The PDK used here is IHP SG13G2 with a modified .lib file: the timing, capacitance and power values were changed, while the .lef, .gds and wire RC files are unchanged. All results below are for the modified .lib, and differ from what the original PDK gives.

===== config.mk =====
export PLATFORM = ihp-sg13g2
export DESIGN_NAME = mbus_ext_int_ctrl
export DESIGN_NICKNAME = d
export VERILOG_FILES = /design/src/rtl/mbus_ext_int_ctrl_pkg.sv /design/src/rtl/mbus_sync2.sv /design/src/rtl/mbus_ext_int_ctrl.sv
export SDC_FILE = /design/constraint.sdc
export NUM_CORES = 1
export LEC_CHECK = 0
export BUFFER_PORTS_ARGS = -buffer_cell sg13g2_buf_2
export CAP_MARGIN = 20
export CORE_AREA = 20 20 83 86
export CTS_CLUSTER_SIZE = 8
export DETAILED_ROUTE_END_ITERATION = 8
export DIE_AREA = 0 0 103 106
export LIB_FILES = /design/modified/sg13g2_stdcell_typ_1p20V_25C.lib
export PLACE_DENSITY = 0.57
export SLEW_MARGIN = 20
export SYNTH_ARGS = -nofsm -noshare
export SYNTH_HDL_FRONTEND = slang
export SYNTH_SLANG_ARGS = --single-unit

===== constraint.sdc =====
create_clock -name CLK -period 1 [get_ports CLK]
set_input_delay 0.15 -clock CLK [delete_from_list [all_inputs] [get_ports CLK]]
set_output_delay 0.15 -clock CLK [all_outputs]
set_load 0.05 [all_outputs]

===== src/rtl/mbus_ext_int_ctrl_pkg.sv =====
// Shared constants for the MBus external-interrupt controller:
// FSM state encodings, watchdog counter width and a modulo helper.
package mbus_ext_int_ctrl_pkg;

  localparam logic [2:0] MBUS_EIC_IDLE     = 3'd0;
  localparam logic [2:0] MBUS_EIC_WAIT_BUS = 3'd1;
  localparam logic [2:0] MBUS_EIC_ASSERT   = 3'd2;
  localparam logic [2:0] MBUS_EIC_ACK      = 3'd3;
  localparam logic [2:0] MBUS_EIC_RELEASE  = 3'd4;

  localparam int MBUS_EIC_TO_W = 16;

  typedef enum logic [2:0] {
    ST_IDLE     = MBUS_EIC_IDLE,
    ST_WAIT_BUS = MBUS_EIC_WAIT_BUS,
    ST_ASSERT   = MBUS_EIC_ASSERT,
    ST_ACK      = MBUS_EIC_ACK,
    ST_RELEASE  = MBUS_EIC_RELEASE
  } eic_state_e;

  // (a + b) mod n for a < n and b < n; avoids a general divider.
  function automatic int wrap_add(input int a, input int b, input int n);
    int s;
    s = a + b;
    return (s >= n) ? (s - n) : s;
  endfunction

endpackage


===== src/rtl/mbus_sync2.sv =====
// Two-flop synchronizer for a single asynchronous level, reset to 0.
module mbus_sync2 (
  input  logic clk,
  input  logic rst_n,
  input  logic d,
  output logic q
);

  logic meta_q;
  logic sync_q;

  // Two back-to-back flops; only the second one is used downstream.
  always_ff @(posedge clk or negedge rst_n) begin
    if (!rst_n) begin
      meta_q <= 1'b0;
      sync_q <= 1'b0;
    end else begin
      meta_q <= d;
      sync_q <= meta_q;
    end
  end

  assign q = sync_q;

endmodule


===== src/rtl/mbus_ext_int_ctrl.sv =====
// Round-robin arbiter and request sequencer in front of the MBus
// external-interrupt generator. Optional watchdog is built when the
// macro MBUS_INT_TIMEOUT_EN is defined; otherwise TIMEOUT_ERR is 0.
module mbus_ext_int_ctrl
  import mbus_ext_int_ctrl_pkg::*;
#(
  parameter int NUM_REQ        = 4,
  parameter int ID_W           = $clog2(NUM_REQ),
  parameter int TIMEOUT_CYCLES = 1024
) (
  input  logic               CLK,
  input  logic               RESETn,
  input  logic [NUM_REQ-1:0] INT_REQ,
  output logic [NUM_REQ-1:0] INT_ACK,
  output logic [ID_W-1:0]    GNT_ID,
  output logic               GNT_VALID,
  input  logic               BUS_BUSYn,
  input  logic               CLR_EXT_INT,
  output logic               REQ_INT,
  output logic               TIMEOUT_ERR
);

  logic bbn_s;
  logic clr_s;

  mbus_sync2 u_sync_bbn (
    .clk   (CLK),
    .rst_n (RESETn),
    .d     (BUS_BUSYn),
    .q     (bbn_s)
  );

  mbus_sync2 u_sync_clr (
    .clk   (CLK),
    .rst_n (RESETn),
    .d     (CLR_EXT_INT),
    .q     (clr_s)
  );

  eic_state_e         state_q, state_d;
  logic [ID_W-1:0]    rr_ptr_q, rr_ptr_d;
  logic [ID_W-1:0]    gnt_id_q, gnt_id_d;
  logic               req_int_q, req_int_d;
  logic [NUM_REQ-1:0] int_ack_q, int_ack_d;
  logic               timeout_err_q, timeout_err_d;

  logic               pick_found;
  logic [ID_W-1:0]    pick_idx;
  logic [ID_W-1:0]    cand_idx;
  logic [ID_W-1:0]    next_ptr;

`ifdef MBUS_INT_TIMEOUT_EN
  localparam logic [MBUS_EIC_TO_W-1:0] TO_LIMIT = MBUS_EIC_TO_W'(TIMEOUT_CYCLES - 1);
  logic [MBUS_EIC_TO_W-1:0] wd_cnt_q, wd_cnt_d;
`else
  // Parameter kept for interface compatibility; no watchdog in this build.
  logic unused_timeout_cfg;
  assign unused_timeout_cfg = ^(MBUS_EIC_TO_W'(TIMEOUT_CYCLES));
`endif

  // Round-robin pick: scan offsets from high to low so the smallest offset
  // from rr_ptr (first set bit at or above it, wrapping) is the final winner.
  always_comb begin
    pick_found = 1'b0;
    pick_idx   = '0;
    cand_idx   = '0;
    for (int i = NUM_REQ - 1; i >= 0; i--) begin
      cand_idx = ID_W'(wrap_add(int'(rr_ptr_q), i, NUM_REQ));
      if (INT_REQ[cand_idx]) begin
        pick_found = 1'b1;
        pick_idx   = cand_idx;
      end
    end
  end

  assign next_ptr = ID_W'(wrap_add(int'(gnt_id_q), 1, NUM_REQ));

  // Next-state and registered-output logic for the grant sequencer.
  always_comb begin
    state_d       = state_q;
    rr_ptr_d      = rr_ptr_q;
    gnt_id_d      = gnt_id_q;
    req_int_d     = req_int_q;
    int_ack_d     = '0;
    timeout_err_d = 1'b0;
`ifdef MBUS_INT_TIMEOUT_EN
    wd_cnt_d      = wd_cnt_q;
`endif
    case (state_q)
      ST_IDLE: begin
        if (pick_found) begin
          gnt_id_d = pick_idx;
          state_d  = ST_WAIT_BUS;
        end
      end
      ST_WAIT_BUS: begin
        // Withdrawal beats a simultaneous bus-idle indication.
        if (!INT_REQ[gnt_id_q]) begin
          state_d = ST_IDLE;
        end else if (bbn_s) begin
          state_d   = ST_ASSERT;
          req_int_d = 1'b1;
`ifdef MBUS_INT_TIMEOUT_EN
          wd_cnt_d  = '0;
`endif
        end
      end
      ST_ASSERT: begin
        // Committed: INT_REQ is no longer looked at. A clear wins over expiry.
        if (clr_s) begin
          state_d   = ST_ACK;
          req_int_d = 1'b0;
          int_ack_d = NUM_REQ'(1) << gnt_id_q;
        end
`ifdef MBUS_INT_TIMEOUT_EN
        else if (wd_cnt_q == TO_LIMIT) begin
          state_d       = ST_RELEASE;
          req_int_d     = 1'b0;
          timeout_err_d = 1'b1;
          rr_ptr_d      = next_ptr;
        end else begin
          wd_cnt_d = wd_cnt_q + 1'b1;
        end
`endif
      end
      ST_ACK: begin
        rr_ptr_d = next_ptr;
        state_d  = ST_RELEASE;
      end
      ST_RELEASE: begin
        // Let the clear drop so it is not credited to the next grant.
        if (!clr_s) begin
          state_d = ST_IDLE;
        end
      end
      default: begin
        state_d   = ST_IDLE;
        req_int_d = 1'b0;
      end
    endcase
  end

  // State and output registers; reset drops REQ_INT immediately.
  always_ff @(posedge CLK or negedge RESETn) begin
    if (!RESETn) begin
      state_q       <= ST_IDLE;
      rr_ptr_q      <= '0;
      gnt_id_q      <= '0;
      req_int_q     <= 1'b0;
      int_ack_q     <= '0;
      timeout_err_q <= 1'b0;
    end else begin
      state_q       <= state_d;
      rr_ptr_q      <= rr_ptr_d;
      gnt_id_q      <= gnt_id_d;
      req_int_q     <= req_int_d;
      int_ack_q     <= int_ack_d;
      timeout_err_q <= timeout_err_d;
    end
  end

`ifdef MBUS_INT_TIMEOUT_EN
  // Watchdog counter, only advanced while the request is asserted.
  always_ff @(posedge CLK or negedge RESETn) begin
    if (!RESETn) begin
      wd_cnt_q <= '0;
    end else begin
      wd_cnt_q <= wd_cnt_d;
    end
  end
`endif

  assign INT_ACK     = int_ack_q;
  assign GNT_ID      = gnt_id_q;
  assign GNT_VALID   = (state_q != ST_IDLE);
  assign REQ_INT     = req_int_q;
  assign TIMEOUT_ERR = timeout_err_q;

endmodule

===== ihp-sg13g2_excerpts/config.mk =====
# Excerpt of ihp-sg13g2/config.mk
# A value set with ?= is a default, which the design's own settings replace.
export DONT_USE_CELLS += \
sg13g2_lgcp_1 \
sg13g2_sighold \
sg13g2_slgcp_1 \
sg13g2_dfrbp_2
export MIN_ROUTING_LAYER    ?= Metal2
export MAX_ROUTING_LAYER    ?= Metal5

===== ihp-sg13g2_excerpts/tech.lef =====
# Excerpt of ihp-sg13g2/lef/sg13g2_tech.lef
LAYER Metal1
  TYPE ROUTING ;
  DIRECTION HORIZONTAL ;
  PITCH 0.42 ;
  WIDTH 0.16 ;
END Metal1
LAYER Metal2
  TYPE ROUTING ;
  DIRECTION VERTICAL ;
  PITCH 0.48 ;
  WIDTH 0.20 ;
END Metal2
LAYER Metal3
  TYPE ROUTING ;
  DIRECTION HORIZONTAL ;
  PITCH 0.42 ;
  WIDTH 0.20 ;
END Metal3
LAYER Metal4
  TYPE ROUTING ;
  DIRECTION VERTICAL ;
  PITCH 0.48 ;
  WIDTH 0.20 ;
END Metal4
LAYER Metal5
  TYPE ROUTING ;
  DIRECTION HORIZONTAL ;
  PITCH 0.42 ;
  WIDTH 0.20 ;
END Metal5
# Excerpt of ihp-sg13g2/lef/sg13g2_stdcell.lef
SITE CoreSite
  CLASS CORE ;
  SIZE 0.48 BY 3.78 ;
END CoreSite

===== ihp-sg13g2_excerpts/setRC.tcl =====
# Excerpt of ihp-sg13g2/setRC.tcl
# kohm/um and pF/um, for estimates until the routed wires are extracted.
set_layer_rc -layer Metal2 -resistance 2.53519E-03 -capacitance 1.69121E-04
set_layer_rc -layer Metal3 -resistance 1.54329E-03 -capacitance 1.82832E-04
set_layer_rc -layer Metal4 -resistance 6.31424E-04 -capacitance 1.66454E-04
set_layer_rc -layer Metal5 -resistance 6.84051E-04 -capacitance 8.57431E-05
set_wire_rc -signal -resistance 2.07259E-03 -capacitance 1.73072E-04
set_wire_rc -clock -resistance 2.48603E-03 -capacitance 1.44812E-04

===== ihp-sg13g2_excerpts/modified/cells.lib =====
/* modified .lib (not the original values) */
/* Excerpt of the modified library that the flow read. It holds, for a selection of cell families,
   the type with the most total area after synthesis (run 1). Some cells of the worst setup path
   after synthesis (run 1) are included. Delay tables are given for some arcs of that path, cut to
   the rows and columns near its slews and loads. Of an arc's conditions, only those that set its
   delay on the path are kept. The other tables are samples, cut to their first index points.
   Everything else is left out. */
/* /design/modified/sg13g2_stdcell_typ_1p20V_25C.lib (modified) */
library (sg13g2_stdcell_typ_1p20V_25C) {
  delay_model : table_lookup;
  capacitive_load_unit (1,pf);
  leakage_power_unit : "1pW";
  time_unit : "1ns";
  voltage_unit : "1V";
  nom_voltage : 1.2;
  power_lut_template (POWER_7x7ds1) {
    variable_1 : input_transition_time;
    variable_2 : total_output_net_capacitance;
  }
  lu_table_template (TIMING_DELAY_7x7ds1) {
    variable_1 : input_net_transition;
    variable_2 : total_output_net_capacitance;
  }
  power_lut_template (passive_POWER_7x1ds1) {
    variable_1 : input_transition_time;
  }
  cell (sg13g2_a21oi_1) {
    area : 9.072;
    cell_leakage_power : 77.8444;
    pin (Y) {
      direction : "output";
      function : "!((A1*A2)+B1)";
    }
    pin (A1) {
      direction : "input";
      capacitance : 0.00382768;
      rise_capacitance : 0.00379212;
      fall_capacitance : 0.00386324;
    }
    pin (A2) {
      direction : "input";
      capacitance : 0.00387285;
      rise_capacitance : 0.00393169;
      fall_capacitance : 0.00381401;
    }
    pin (B1) {
      direction : "input";
      capacitance : 0.00365543;
      rise_capacitance : 0.00374498;
      fall_capacitance : 0.00356589;
    }
  }
  cell (sg13g2_a22oi_1) {
    area : 10.8486;
    pin (Y) {
      direction : "output";
      function : "!((A1*A2)+(B1*B2))";
      timing () {
        related_pin : "B1";
        timing_sense : negative_unate;
        timing_type : combinational;
        when : "(A1 * !A2)";
        cell_rise (TIMING_DELAY_7x7ds1) {
          index_1 ("0.0186, 0.0966, 0.174");
          index_2 ("0.001, 0.0234");
          values ( \
            "0.0518811, 0.172249", \
            "0.0797102, 0.204957", \
            "0.0986922, 0.236267" \
          );
        }
      }
    }
    pin (A1) {
      direction : "input";
      capacitance : 0.00394158;
      rise_capacitance : 0.00391232;
      fall_capacitance : 0.00397085;
    }
    pin (A2) {
      direction : "input";
      capacitance : 0.00393153;
      rise_capacitance : 0.00399677;
      fall_capacitance : 0.0038663;
    }
    pin (B1) {
      direction : "input";
      capacitance : 0.00385809;
      rise_capacitance : 0.00403231;
      fall_capacitance : 0.00368389;
    }
    pin (B2) {
      direction : "input";
      capacitance : 0.00382955;
      rise_capacitance : 0.00391006;
      fall_capacitance : 0.00374904;
    }
  }
  cell (sg13g2_and2_1) {
    area : 9.072;
    cell_leakage_power : 75.6855;
    pin (X) {
      direction : "output";
      function : "(A*B)";
      timing () {
        related_pin : "A";
        timing_sense : positive_unate;
        timing_type : combinational;
        cell_rise (TIMING_DELAY_7x7ds1) {
          index_1 ("0.0186, 0.0966");
          index_2 ("0.001, 0.0234");
          values ( \
            "0.0702754, 0.143187", \
            "0.104396, 0.17834" \
          );
        }
      }
    }
    pin (A) {
      direction : "input";
      capacitance : 0.00353416;
      rise_capacitance : 0.00353667;
      fall_capacitance : 0.00353163;
    }
    pin (B) {
      direction : "input";
      capacitance : 0.00352521;
      rise_capacitance : 0.0035994;
      fall_capacitance : 0.00345101;
    }
  }
  cell (sg13g2_buf_8) {
    area : 23.5872;
    cell_leakage_power : 519.518;
    pin (X) {
      direction : "output";
      function : "A";
      timing () {
        related_pin : "A";
        timing_sense : positive_unate;
        timing_type : combinational;
        cell_rise (TIMING_DELAY_7x7ds1) {
          index_1 ("0.174, 0.3294, 0.6408");
          index_2 ("0.001, 0.1872");
          values ( \
            "0.134835, 0.221452", \
            "0.175382, 0.267087", \
            "0.231288, 0.333887" \
          );
        }
      }
    }
    pin (A) {
      direction : "input";
      capacitance : 0.0103646;
      rise_capacitance : 0.0105377;
      fall_capacitance : 0.0101915;
    }
  }
  cell (sg13g2_dfrbpq_1) {
    area : 48.9888;
    cell_leakage_power : 347.151;
    pin (Q) {
      direction : "output";
      function : "IQ";
      timing () {
        related_pin : "CLK";
        timing_sense : non_unate;
        timing_type : rising_edge;
        cell_rise (TIMING_DELAY_7x7ds1) {
          index_1 ("0.0186, 0.0966");
          index_2 ("0.039, 0.0648");
          values ( \
            "0.299305, 0.380518", \
            "0.342541, 0.42335" \
          );
        }
      }
    }
    pin (CLK) {
      direction : "input";
      capacitance : 0.00335131;
      rise_capacitance : 0.00359291;
      fall_capacitance : 0.00306944;
      internal_power () {
        rise_power (passive_POWER_7x1ds1) {
          index_1 ("0.0186, 0.0966, 0.174");
          values ( \
            "0.022425, 0.0216408, 0.0216944" \
          );
        }
      }
    }
    pin (D) {
      direction : "input";
      capacitance : 0.00171774;
      rise_capacitance : 0.00170553;
      fall_capacitance : 0.00172996;
    }
    pin (RESET_B) {
      direction : "input";
      capacitance : 0.00615486;
      rise_capacitance : 0.00616687;
      fall_capacitance : 0.00614484;
    }
    ff (IQ,IQN) {
      clear : "RESET_B'";
      clocked_on : "CLK";
      next_state : "D";
    }
  }
  cell (sg13g2_inv_1) {
    area : 5.4432;
    cell_leakage_power : 26.4613;
    pin (Y) {
      direction : "output";
      function : "!(A)";
      timing () {
        related_pin : "A";
        timing_sense : negative_unate;
        timing_type : combinational;
        cell_rise (TIMING_DELAY_7x7ds1) {
          index_1 ("0.0186, 0.0966, 0.174");
          index_2 ("0.001, 0.0234");
          values ( \
            "0.0269398, 0.111215", \
            "0.0521818, 0.166866", \
            "0.0647917, 0.210949" \
          );
        }
      }
    }
    pin (A) {
      direction : "input";
      capacitance : 0.00324022;
      rise_capacitance : 0.0032987;
      fall_capacitance : 0.00318175;
    }
  }
  cell (sg13g2_mux2_1) {
    area : 18.144;
    cell_leakage_power : 130.56;
    pin (X) {
      direction : "output";
      function : "(!S*A0)+(S*A1)";
      timing () {
        related_pin : "S";
        timing_sense : negative_unate;
        timing_type : combinational;
        when : "(A0 * !A1)";
        cell_fall (TIMING_DELAY_7x7ds1) {
          index_1 ("0.0186, 0.0966");
          index_2 ("0.001, 0.0234");
          values ( \
            "0.148309, 0.219012", \
            "0.184031, 0.254657" \
          );
        }
      }
      internal_power () {
        related_pin : "S";
        rise_power (POWER_7x7ds1) {
          index_1 ("0.0186, 0.0966");
          index_2 ("0.001, 0.0234");
          values ( \
            "0.0115275, 0.0120109", \
            "0.0114115, 0.0118703" \
          );
        }
      }
    }
    pin (A0) {
      direction : "input";
      capacitance : 0.00383716;
      rise_capacitance : 0.00389575;
      fall_capacitance : 0.00377855;
    }
    pin (A1) {
      direction : "input";
      capacitance : 0.00398076;
      rise_capacitance : 0.00403912;
      fall_capacitance : 0.0039224;
    }
    pin (S) {
      direction : "input";
      capacitance : 0.00696943;
      rise_capacitance : 0.00703329;
      fall_capacitance : 0.00690556;
    }
  }
  cell (sg13g2_nand2b_1) {
    area : 9.072;
    cell_leakage_power : 65.5952;
    pin (Y) {
      direction : "output";
      function : "!(!A_N*B)";
      timing () {
        related_pin : "A_N";
        timing_sense : positive_unate;
        timing_type : combinational;
        cell_rise (TIMING_DELAY_7x7ds1) {
          index_1 ("0.0186, 0.0966, 0.174");
          index_2 ("0.001, 0.0234, 0.039");
          values ( \
            "0.0447973, 0.101104, 0.138532", \
            "0.0734793, 0.130277, 0.167866", \
            "0.0915685, 0.148886, 0.186415" \
          );
        }
      }
      internal_power () {
        related_pin : "B";
        rise_power (POWER_7x7ds1) {
          index_1 ("0.0186, 0.0966");
          index_2 ("0.001, 0.0234");
          values ( \
            "0.0021593, 0.00232113", \
            "0.0020064, 0.00218172" \
          );
        }
      }
    }
    pin (A_N) {
      direction : "input";
      capacitance : 0.00273546;
      rise_capacitance : 0.00277196;
      fall_capacitance : 0.00269896;
    }
    pin (B) {
      direction : "input";
      capacitance : 0.00369095;
      rise_capacitance : 0.00383533;
      fall_capacitance : 0.00354659;
    }
  }
  cell (sg13g2_nor3_1) {
    area : 9.072;
    cell_leakage_power : 85.5757;
    pin (Y) {
      direction : "output";
      function : "!(A+B+C)";
    }
    pin (A) {
      direction : "input";
      capacitance : 0.00406482;
      rise_capacitance : 0.00400968;
      fall_capacitance : 0.00411996;
    }
    pin (B) {
      direction : "input";
      capacitance : 0.00408005;
      rise_capacitance : 0.00406708;
      fall_capacitance : 0.00409304;
    }
    pin (C) {
      direction : "input";
      capacitance : 0.00391333;
      rise_capacitance : 0.00401784;
      fall_capacitance : 0.00380881;
    }
  }
  cell (sg13g2_nor3_2) {
    area : 16.3296;
    pin (Y) {
      direction : "output";
      function : "!(A+B+C)";
      timing () {
        related_pin : "B";
        timing_sense : negative_unate;
        timing_type : combinational;
        cell_fall (TIMING_DELAY_7x7ds1) {
          index_1 ("0.0966, 0.174");
          index_2 ("0.001, 0.0468");
          values ( \
            "0.0461209, 0.109541", \
            "0.059244, 0.140676" \
          );
        }
      }
    }
    pin (A) {
      direction : "input";
      capacitance : 0.00777558;
      rise_capacitance : 0.00768678;
      fall_capacitance : 0.00786438;
    }
    pin (B) {
      direction : "input";
      capacitance : 0.00776493;
      rise_capacitance : 0.0077627;
      fall_capacitance : 0.00776714;
    }
    pin (C) {
      direction : "input";
      capacitance : 0.007522;
      rise_capacitance : 0.00775325;
      fall_capacitance : 0.00729073;
    }
  }
  cell (sg13g2_o21ai_1) {
    area : 9.072;
    cell_leakage_power : 83.5824;
    pin (Y) {
      direction : "output";
      function : "!((A1+A2)*B1)";
      timing () {
        related_pin : "A1";
        timing_sense : negative_unate;
        timing_type : combinational;
        cell_rise (TIMING_DELAY_7x7ds1) {
          index_1 ("0.0186, 0.0966, 0.174");
          index_2 ("0.001, 0.0234, 0.039");
          values ( \
            "0.0614942, 0.205737, 0.304505", \
            "0.0877204, 0.235549, 0.334578", \
            "0.104773, 0.261064, 0.360455" \
          );
        }
      }
    }
    pin (A1) {
      direction : "input";
      capacitance : 0.00387728;
      rise_capacitance : 0.00398381;
      fall_capacitance : 0.00377076;
    }
    pin (A2) {
      direction : "input";
      capacitance : 0.00384169;
      rise_capacitance : 0.00405667;
      fall_capacitance : 0.00362671;
    }
    pin (B1) {
      direction : "input";
      capacitance : 0.00369107;
      rise_capacitance : 0.00379456;
      fall_capacitance : 0.00358759;
    }
  }
  cell (sg13g2_or2_1) {
    area : 9.072;
    cell_leakage_power : 56.2985;
    pin (X) {
      direction : "output";
      function : "(A+B)";
      timing () {
        related_pin : "A";
        timing_sense : positive_unate;
        timing_type : combinational;
        cell_rise (TIMING_DELAY_7x7ds1) {
          index_1 ("0.0186, 0.0966, 0.174");
          index_2 ("0.001, 0.0234, 0.039");
          values ( \
            "0.0501664, 0.108883, 0.147539", \
            "0.0832421, 0.142425, 0.181127", \
            "0.104572, 0.164529, 0.203195" \
          );
        }
      }
    }
    pin (A) {
      direction : "input";
      capacitance : 0.00338219;
      rise_capacitance : 0.00336924;
      fall_capacitance : 0.00339512;
    }
    pin (B) {
      direction : "input";
      capacitance : 0.00314705;
      rise_capacitance : 0.00321808;
      fall_capacitance : 0.00307602;
    }
  }
  cell (sg13g2_tielo) {
    area : 7.2576;
    cell_leakage_power : 53.2202;
    pin (L_LO) {
      direction : "output";
      function : "0";
    }
  }
  cell (sg13g2_xnor2_1) {
    area : 14.5152;
    cell_leakage_power : 111.017;
    pin (Y) {
      direction : "output";
      function : "!(A^B)";
      timing () {
        related_pin : "A";
        timing_sense : non_unate;
        timing_type : combinational;
        cell_rise (TIMING_DELAY_7x7ds1) {
          index_1 ("0.0186, 0.0966");
          index_2 ("0.001, 0.0234");
          values ( \
            "0.0663632, 0.227426", \
            "0.0999641, 0.266671" \
          );
        }
      }
    }
    pin (A) {
      direction : "input";
      capacitance : 0.0081516;
      rise_capacitance : 0.00819972;
      fall_capacitance : 0.00810347;
    }
    pin (B) {
      direction : "input";
      capacitance : 0.00737805;
      rise_capacitance : 0.00740893;
      fall_capacitance : 0.00734716;
    }
  }
}

(results with the modified .lib)
# ---- Word-level counts from Yosys, hierarchy flattened
# Index checks and enable logic that the tools add are counted.
dict set report classes {
  n_lt_le_gt_ge 10
  bitwise_logic 1
  shifts 1
  mux 35
  n_reduce_logical 6
  n_eq_ne 10
  add_sub_neg 9
}
# op count
set ops {}
lappend ops {{2-to-1 mux 2 bit} 9}
lappend ops {{< comparator 2 x 3 -> 1 bit (second input constant)} 5}
lappend ops {{2-to-1 mux 3 bit} 5}
lappend ops {{case mux 3 bit (5 select lines)} 1}
lappend ops {{greater-or-equal comparator 3 bit (second input constant)} 4}
lappend ops {{2-to-1 mux 1 bit} 12}
lappend ops {{binary-select mux 1 bit (select 2 bit)} 5}
lappend ops {{subtractor 2 x 1 -> 2 bit (second input constant)} 5}
lappend ops {{2-to-1 mux 4 bit} 2}
lappend ops {{AND reduction 4 bit} 2}
lappend ops {{adder 2 x 1 -> 3 bit (second input constant)} 2}
lappend ops {{adder 2 x 2 -> 3 bit (second input constant)} 2}
lappend ops {{equality test 3 x 2 -> 1 bit (second input constant)} 2}
lappend ops {{inequality test 2 bit (second input constant)} 3}
lappend ops {{inequality test 2 x 1 -> 1 bit (second input constant)} 2}
lappend ops {{<< shifter 1 x 2 -> 4 bit (first input constant)} 1}
lappend ops {{equality test 3 x 1 -> 1 bit (second input constant)} 1}
lappend ops {{equality test 3 bit (second input constant)} 1}
lappend ops {{greater-or-equal comparator 2 x 3 -> 1 bit (second input constant)} 1}
lappend ops {{zero test 3 bit} 1}
lappend ops {{inequality test 3 x 2 -> 1 bit (second input constant)} 1}
lappend ops {{case mux 1 bit (3 select lines)} 1}
lappend ops {{nonzero test 3 bit} 1}
lappend ops {{OR reduction 3 bit} 1}
lappend ops {{2 further kinds} 2}
dict set report word_totals {
  output_inout_bits 9
  ff_bits 16
}

# ---- Longest topological paths before layout
# Gate-level depths: netlist (run 1).
dict set report depth {
  word_depth 11
  ltp_mapped 5
}

# ---- Modules after synthesis
# From an unflattened synthesis (run 1), not the netlist that was laid out.
dict set report unflattened {
  hier_cells 79
  area_unflattened_um2 1426.1
}
# module instances area_per_inst_um2 cells_per_inst
set modules_own_cells {}
lappend modules_own_cells {mbus_ext_int_ctrl 1 1230.1 75}
lappend modules_own_cells {mbus_sync2 2 98.0 2}

# ---- Worst setup path after synthesis (run 1)
# OpenSTA, ideal clock, no wires.
dict set report synth_path {
  kind {flip-flop to flip-flop}
  startpoint {register gnt_id_q[1], in the netlist GNT_ID[1]}
  endpoint {register req_int_q, in the netlist REQ_INT}
  path_stages_with_launch 6
  t_arrival_ps 971
  path_slack_ps -105
  n_path_buf 1
  setup_ps 135
  path_cell_list {dfrbpq_1 > buf_8 > mux2_1 > a22oi_1 > nor3_2 > a21o_1}
}
dict set report synth_via {
  elab_chain_cells 4
}
# element line_no
set synth_lines {}
lappend synth_lines {{from (decl)} mbus_ext_int_ctrl.sv:42} ;# logic [ID_W-1:0] gnt_id_q, gnt_id_d;
lappend synth_lines {{from (signal assigned)} mbus_ext_int_ctrl.sv:155} ;# gnt_id_q <= gnt_id_d;
lappend synth_lines {{binary-select mux 1 bit (select 2 bit)} mbus_ext_int_ctrl.sv:98} ;# if (!INT_REQ[gnt_id_q]) begin
lappend synth_lines {{2-to-1 mux 1 bit (not written as such)} mbus_ext_int_ctrl.sv:98}
lappend synth_lines {{inequality test 2 bit (no source line)} --}
lappend synth_lines {{AND reduction 4 bit (no source line)} --}
lappend synth_lines {{to (signal assigned)} mbus_ext_int_ctrl.sv:156} ;# req_int_q <= req_int_d;
lappend synth_lines {{to (decl)} mbus_ext_int_ctrl.sv:43} ;# logic req_int_q, req_int_d;
# Every way passes these cells. The select of a mux whose other input is x is not followed.
# A chain may end at the register's enable or synchronous reset.

# ---- Worst setup path after layout (run 1)
dict set report layout_path {
  startpoint {register state_q[0]}
  endpoint {output GNT_VALID}
}
dict set report layout_via {
  elab_chain_cells 1
}
# element line_no
set layout_lines {}
lappend layout_lines {{from (decl)} mbus_ext_int_ctrl.sv:40} ;# eic_state_e state_q, state_d;
lappend layout_lines {{from (signal assigned)} mbus_ext_int_ctrl.sv:153} ;# state_q <= state_d;
lappend layout_lines {{nonzero test 3 bit} mbus_ext_int_ctrl.sv:175} ;# assign GNT_VALID = (state_q != ST_IDLE);
lappend layout_lines {{to (decl)} mbus_ext_int_ctrl.sv:16} ;# output logic GNT_VALID,
# Every way passes these cells.

# ---- Cells and area after synthesis (run 1), for the excerpt's cell types
# cell count area_um2
set synth_cells_by_type {}
lappend synth_cells_by_type {dfrbpq_1 16 783.8}
lappend synth_cells_by_type {mux2_1 4 72.6}
lappend synth_cells_by_type {nand2b_1 5 45.4}
lappend synth_cells_by_type {nor3_1 5 45.4}
lappend synth_cells_by_type {o21ai_1 5 45.4}
lappend synth_cells_by_type {nor3_2 2 32.7}
lappend synth_cells_by_type {a21oi_1 3 27.2}
lappend synth_cells_by_type {buf_8 1 23.6}
lappend synth_cells_by_type {inv_1 4 21.8}
lappend synth_cells_by_type {and2_1 2 18.1}
lappend synth_cells_by_type {xnor2_1 1 14.5}
lappend synth_cells_by_type {a22oi_1 1 10.8}
lappend synth_cells_by_type {or2_1 1 9.1}
lappend synth_cells_by_type {tielo 1 7.3}
lappend synth_cells_by_type {{types not in the excerpt (10)} 20 199.6}
lappend synth_cells_by_type {{all cells} 71 1357.1}

# ---- Cell delays on the worst setup path before layout (run 1)
# OpenSTA, ideal clock, no wires.
dict set report synth_path_start {
  kind {flip-flop to flip-flop}
  launch_clock_arrival_ns 0.0000
}
# cell pins edge_in_out in_slew_ns output_load_pF arc_delay_ns t_out_ns
set synth_arcs {}
lappend synth_arcs {dfrbpq_1 {CLK to Q} {rise to rise} 0.0000 0.0605 0.3569 0.3569}
lappend synth_arcs {buf_8 {A to X} {rise to rise} 0.2847 0.0367 0.1810 0.5379}
lappend synth_arcs {mux2_1 {S to X} {rise to fall} 0.0493 0.0076 0.1832 0.7211}
lappend synth_arcs {a22oi_1 {B1 to Y} {fall to rise} 0.0511 0.0078 0.1004 0.8216}
lappend synth_arcs {nor3_2 {B to Y} {rise to fall} 0.0981 0.0065 0.0541 0.8756}
lappend synth_arcs {a21o_1 {B1 to X} {fall to fall} 0.0476 0.0017 0.0949 0.9705}
dict set report synth_capture {
  t_arrival_ns 0.9705
  required_time_ns 0.8654
  path_slack_ns -0.1051
}

(results with the modified .lib)
==> results.md, run 1 <==
* Outcome: finished, final reports clean
* # diodes at 0
* Routed wl Metal3 at 957 um
* Metal2 wire length at 1260 um
* Core Area at 0.00377 mm2
* Root buf cell: buf_2
* Pwr/cell area at 2160 mW/mm2
* Placed Area at 0.00150 mm2
* # clock sinks at 16
* Leading post-synthesis cells by cell area: dfrbpq_1 (58%), mux2_1 (5.3%), nand2b_1 (3.3%), nor3_1 (3.3%), o21ai_1 (3.3%)
* Clock latency on the worst-skew pair at 0.22 ns
* Drt first pass iters at 3
* # port buffers at 15
* Slew @ Worst Pin at 0.202 ns
* Fillers at 238
* CTS tree: done
* TritonCTS Buffers at 5
* Register bit total from synthesis at 16
* Cell taking the most area after synthesis: dfrbpq_1
* Peak VDD IR at 12.3 mV
* Number of global-route vias before repair at 570
* Post-layout util at 43.4%
* Distinct cells, synth at 24
* Max-fanout violation count at 0
* GP Congestion at 0.472
* Yosys warning total at 1
* CP Launch Type: flip-flop
* Initial antenna violation count at 0
* Seq/Total Area, Yosys at 57.8%
* Hold slack at 0.186 ns
* Setup Viol. Count Final at 0
* Top-level port count at 17
* WL per Instance at 22.5 um
* Yosys top cell area share at 57.8%
* Max layer used: Metal4
* Worst path cell trace: nor3_2, inv_1, buf_4
* Horiz. Die Dim at 103 um
* Synthesized area at 0.00136 mm2
* Nets at 107
* Synthesized instance count at 71
* Syn_area_per_cell at 19.1 um2
* Via density at 5.54
* Post-Route WL at 2230 um
* Hold Path Class: in -> async
* Total die area at 0.0109 mm2
* TNS Setup at 0 ns
* Syn-to-layout area delta at 20.6%
* Final Hold Fails at 0
* Max_slew headroom at 91.9%
* Total gr overflow at 0
* Reg clk slew, reported paths at 0.07 ns
* Crit path largest cell delay at 0.25 ns
* Tapcells at 0
* Vias at 548
* Rows at 16
* Initial Utilization at 36.0%
* Routed Metal4 length at 14 um
* F_max at 1.05 GHz
* DP HPWL at 1710 um
* Post-Synthesis Net Count at 79
* Crit path kind: reg -> out
* Die height at 106 um
* Worst EP arrival at 0.80 ns
* Antenna Nets Post-Route at 0
* Final Cell Area at 0.00164 mm2
* CP Capture Type: output port
* Leakage at 124 nW
* Max Root-Sink Buffers at 2
* Largest net degree at the start of global routing at 9
* Final cycle utilization of the critical path at 95.3%
* Fraction of layout cells with a size suffix above 1 at 30.3%
* CP required at 0.85 ns
* Iter 0 DRT Violations at 32
* Worst Skew at 0.00551 ns
* Slowest cell on crit path: dfrbpq_2
* CP Buf/Inv Count at 2
* RSZ-0062 raised after global routing: true
* Number of H-tree levels at 2
* Global-route wire length before repair at 3630 um
* Kind of cell adding the most delay to the critical path: flip-flops
* Fin. max-slew vios at 0
* Largest fanout on the critical path at 4
* DRC violations left at 0
* Final worst path period need at 0.953 ns
* Gr usage total at 3.24%
* Max Cap Viol at 0
synth_stat cells:
cell       n
buf_8      1
nand2b_1   5
nand3b_1   3
a21oi_1    3
tielo      1
nor2b_1    4
buf_4      1
nor3_2     2
o21ai_1    5
xnor2_1    1
a22oi_1    1
and2_1     2
a221oi_1   1
dfrbpq_1  16
nor3_1     5
nor4_1     1
nand3_1    1
nor2_1     1
inv_1      4
nand2_1    5
a21o_1     2
or2_1      1
buf_1      1
mux2_1     4
layout make-up:
| type | instances | area [um2] | share of cell area (%) |
|---|---|---|---|
| Sequential cell | 16 | 793 | 48.4 |
| Multi-Input combinational cell | 47 | 499 | 30.5 |
| Timing Repair Buffer | 24 | 256 | 15.6 |
| Clock buffer | 7 | 59.9 | 3.66 |
| Inverter | 4 | 21.8 | 1.33 |
| Tie cell | 1 | 7.26 | 0.443 |
metal layers:
metal	track usage, %	vias to the layer above
Metal4	0	0
Metal1	-	307
Metal2	8.37	237
Metal5	0	-
Metal3	5.07	4
power breakdown:
part | internal [W] | switching, W | total (W)
logic | 0.000443 | 0.000457 | 0.000901
clock network | 0.000136 | 0.000163 | 0.000299
registers | 0.00221 | 0.000120 | 0.00233
layout by cell type, fill, tap and decap left out, types with 3 or more instances in the layout:
| cell type | n |
|---|---|
| buf_2 | 19 |
| dfrbpq_1 | 11 |
| buf_1 | 6 |
| dfrbpq_2 | 5 |
| nor3_1 | 5 |
| o21ai_1 | 5 |
| nand2b_1 | 5 |
| nand2_1 | 5 |
| inv_1 | 4 |
| nor2b_1 | 4 |
| mux2_1 | 4 |
| nand3b_1 | 3 |
| a21oi_1 | 3 |
| buf_4 | 3 |
worst paths after layout:
| kind | from | end | slack [ns] | cells after the start |
|---|---|---|---|---|
| max reg2reg | state_q[0]$_DFFE_PN0P_ | INT_ACK[0]$_DFF_PN0_ | 0.06 | 4 |
| min | RESETn | state_q[0]$_DFFE_PN0P_ | 0.19 | 1 |
| min reg2reg | u_sync_clr.meta_q$_DFF_PN0_ | u_sync_clr.q$_DFF_PN0_ | 0.23 | 0 |
| min in group CLK | INT_REQ[1] | GNT_ID[1]$_DFFE_PN0P_ | 0.20 | 4 |
| max in group asynchronous | RESETn | rr_ptr_q[0]$_DFFE_PN0P_ | 0.58 | 2 |
| max | state_q[0]$_DFFE_PN0P_ | GNT_VALID | 0.05 | 3 |
worst register-to-register path, stage delays in order (launching register included):
cell and delay (ns):
dfrbpq_2 0.25, buf_2 0.11, nor2b_1 0.12, nand3b_1 0.21, nor3_1 0.11
flip-flops by register name (all words and copies together), names as in the netlist:
| register | cells |
|---|---|
| u_sync_bbn.q | 1 |
| GNT_ID | 2 |
| u_sync_clr.meta_q | 1 |
| REQ_INT | 1 |
| state_q | 3 |
| INT_ACK | 4 |
| u_sync_bbn.meta_q | 1 |
| u_sync_clr.q | 1 |
| rr_ptr_q | 2 |
kinds of logic after synthesis:
kind of cell    count (synthesis)  synth area share, %
simple gates                   30                 21.3
flops                          16                 57.8
compound gates                 12                 9.09
buf+inv                         7                 4.95
mux                             4                 5.35
xor+xnor                        1                 1.07
other cells                     1                0.535
what timing repair did:
item	4_1_cts	5_1_grt
hold endpoints to repair	0	2
setup endpoints to repair	3	2
gates resized for setup	6	2
setup buffers	0	3
pin swaps	0	1
hold buffers	0	2
metrics by stage:
step / std cells / power (W) / setup slack (ns)
global route: 99 / 0.00366 / -0.0266
global placement: 88 / 0.00315 / 0.135
floorplan: 71 / 0.00301 / 0.0117
CTS: 94 / 0.00348 / 0.00915
detailed placement: 88 / 0.00316 / 0.113
finish: 99 / 0.00353 / 0.0467
No activity file was read; power rests on OpenSTA's default activity.
==> run 2: changes to the inputs <==
--- a/config.mk
+++ b/config.mk
@@ -12,7 +12,7 @@
 export DETAILED_ROUTE_END_ITERATION = 8
 export DIE_AREA = 0 0 103 106
 export LIB_FILES = /design/modified/sg13g2_stdcell_typ_1p20V_25C.lib
-export PLACE_DENSITY = 0.57
+export PLACE_DENSITY = 0.64
 export SLEW_MARGIN = 20
 export SYNTH_ARGS = -nofsm -noshare
 export SYNTH_HDL_FRONTEND = slang
(results with the modified .lib)
==> run 2 against run 1 <==
Register-to-register slack got worse by 0.02 ns. Largest power group unchanged. Cell area up 0.11%. Maximum frequency is 1.1% lower. Critical path depth increased by 1.
==> results.md, run 2 (synthesis gave the netlist of run 1 again) <==
* WL per Instance at 22.4 um (-0.62%)
* Number of global-route vias before repair at 586 (+2.8%)
* Iter 0 DRT Violations at 41 (+28%)
* Max_slew headroom at 91.6% (-0.34 points)
* Most common cell after layout, fill and taps aside: buf_2
* Worst reg2reg setup slack at 0.04 ns (-0.02 ns)
* Worst r2r src: state_q[1]$_DFFE_PN0P_
* CP Capture Type: flip-flop
* Reg clk slew, reported paths at 0.07 ns (about the same)
* Syn-to-layout area delta at 20.7%
* RSZ-0062 raised after global routing: true
* Largest register FFs at 4 (unchanged)
* Root buf cell: buf_2
* Final worst path period need at 0.964 ns (+0.0105 ns)
* F_max at 1.04 GHz (-1.1%)
* Fillers at 232 (-2.5%)
* Total gr overflow at 0 (unchanged)
* Final cycle utilization of the critical path at 96.4% (+1.0 points)
* Clock latency on the worst-skew pair at 0.23 ns (about the same)
* Largest fanout on the critical path at 3 (-1)
* TritonCTS Buffers at 5 (unchanged)
* Gr usage total at 3.27% (+0.029 points)
* Slowest cell on crit path: dfrbpq_2
* Crit path kind: reg -> reg
* # port buffers at 15 (unchanged)
* Core Area at 0.00377 mm2 (unchanged)
* Kind of cell adding the most delay to the critical path: simple AND/OR/NAND/NOR gates
* DP Cell Count at 89 (+1.1%)
* Crit path largest cell delay at 0.23 ns (-0.02 ns)
* Slew @ Worst Pin at 0.210 ns (+0.00843 ns)
* Tapcells at 0 (unchanged)
* Largest net degree at the start of global routing at 9 (unchanged)
* GP Congestion at 0.485 (+2.8%)
* Most frequent cells in the layout: buf_2 (20), dfrbpq_1 (12), buf_1 (9)
* Total die area at 0.0109 mm2 (unchanged)
* Antenna Nets Post-Route at 0 (unchanged)
* Horiz. Die Dim at 103 um (unchanged)
* Max Root-Sink Buffers at 2 (unchanged)
* CTS tree: done
* Final Hold Fails at 0 (unchanged)
* Initial antenna violation count at 0 (unchanged)
* Max-fanout violation count at 0 (unchanged)
* Final worst-path setup slack at 0.0362 ns (-0.0105 ns)
* Worst Skew at 0.00978 ns (+0.00427 ns)
* # diodes at 0 (unchanged)
* Global-route wire length before repair at 3610 um (-0.58%)
* Tot Pwr at 0.00354 W (+0.37%)
* DP HPWL at 1670 um (-2.2%)
* Outcome: finished, final reports clean
* Setup Viol. Count Final at 0 (unchanged)
* Rows at 16 (unchanged)
* Vias at 583 (+6.4%)
* CP required at 1.10 ns (+0.25 ns)
* CP Launch Type: flip-flop
* Fraction of layout cells with a size suffix above 1 at 28.7% (-1.6 points)
* Max Cap Viol at 0 (unchanged)
* Peak VDD IR at 8.98 mV (-27%)
* Pwr/cell area at 2160 mW/mm2 (+0.26%)
* Hold Path Class: in -> async
* Reg-to-Reg End: GNT_ID[0]$_DFFE_PN0P_
* Worst path cell trace: nor3_2, buf_1, nor2b_1, mux2_1
* Die height at 106 um (unchanged)
* Final Non-Filler Cells at 101 (+2.0%)
* Number of H-tree levels at 2 (unchanged)
* DRC violations left at 0 (unchanged)
* TNS Setup at 0 ns (unchanged)
* Nets at 108 (+0.93%)
* Place WS at 0.106 ns (-0.00690 ns)
* Post-Route WL at 2260 um (+1.4%)
* Top-level port count at 17 (unchanged)
* Hold slack at 0.171 ns (-0.0140 ns)
* Leakage at 125 nW (+0.75%)
* Initial Utilization at 36.0% (unchanged)
* # clock sinks at 16 (unchanged)
* Drt first pass iters at 4 (+1)
* Fin. max-slew vios at 0 (unchanged)
* Worst EP arrival at 1.06 ns (+0.26 ns)
* Reg2reg path depth at 4 (unchanged)
* CP Buf/Inv Count at 1 (-1)
* Crit. path cell count at 4 (+1)
* Via density at 5.77 (+4.3%)
==> run 2: cell count changes in the layout (fill, tap and decap cells not counted) <==
cell / change
inv_2: +1
dfrbpq_2: -1
buf_2: +1
buf_4: -2
inv_1: -1
buf_1: +3
dfrbpq_1: +1
==> run 2: cell type report <==
class	count	area [um2]	share of cell area (%)
clock buffer	8	67.1	4.10
timing repair buffer	25	250	15.3
sequential	16	791	48.3
multi-input combinational	47	499	30.5
tie	1	7.26	0.443
inverter	4	23.6	1.44
==> run 2: where the power goes <==
group	total (W)	switching [W]	internal, W
Clock	0.000313	0.000165	0.000148
Combinational	0.000903	0.000463	0.000440
Sequential	0.00233	0.000122	0.00220
==> run 2: through the flow <==
step,area (um2),utilization (%)
5_1_grt,1640,43.4
3_3_place_gp,1500,39.9
3_5_place_dp,1500,39.9
4_1_cts,1590,42.2
6_report,1640,43.4
2_1_floorplan,1360,-
==> run 2: how the worst max path moves through the flow <==
stage	slack (ns)	endpoint	from
floorplan	0.01	REQ_INT$_DFFE_PN0P_	GNT_ID[1]$_DFFE_PN0P_
global placement	0.11	REQ_INT$_DFFE_PN0P_	GNT_ID[1]$_DFFE_PN0P_
detailed placement	0.11	state_q[1]$_DFFE_PN0P_	GNT_ID[1]$_DFFE_PN0P_
CTS	0.02	GNT_VALID	state_q[0]$_DFFE_PN0P_
global route	-0.02	GNT_VALID	state_q[1]$_DFFE_PN0P_
finish	0.04	GNT_ID[0]$_DFFE_PN0P_	state_q[1]$_DFFE_PN0P_
==> run 2: timing repair <==
item / 4_1_cts / 5_1_grt
setup endpoints to repair: 1 / 1
pin swaps: 0 / 1
setup buffers: 0 / 2
hold endpoints to repair: 1 / 1
cloned: 0 / 0
gates resized for setup: 1 / 4
hold buffers: 1 / 1
==> run 2: metal layers <==
metal	vias to the layer above	global-route usage, %	wire length (um)
Metal4	0	0	25
Metal2	264	8.55	1240
Metal3	9	5.04	997
Metal5	-	0	0
Metal1	310	-	-
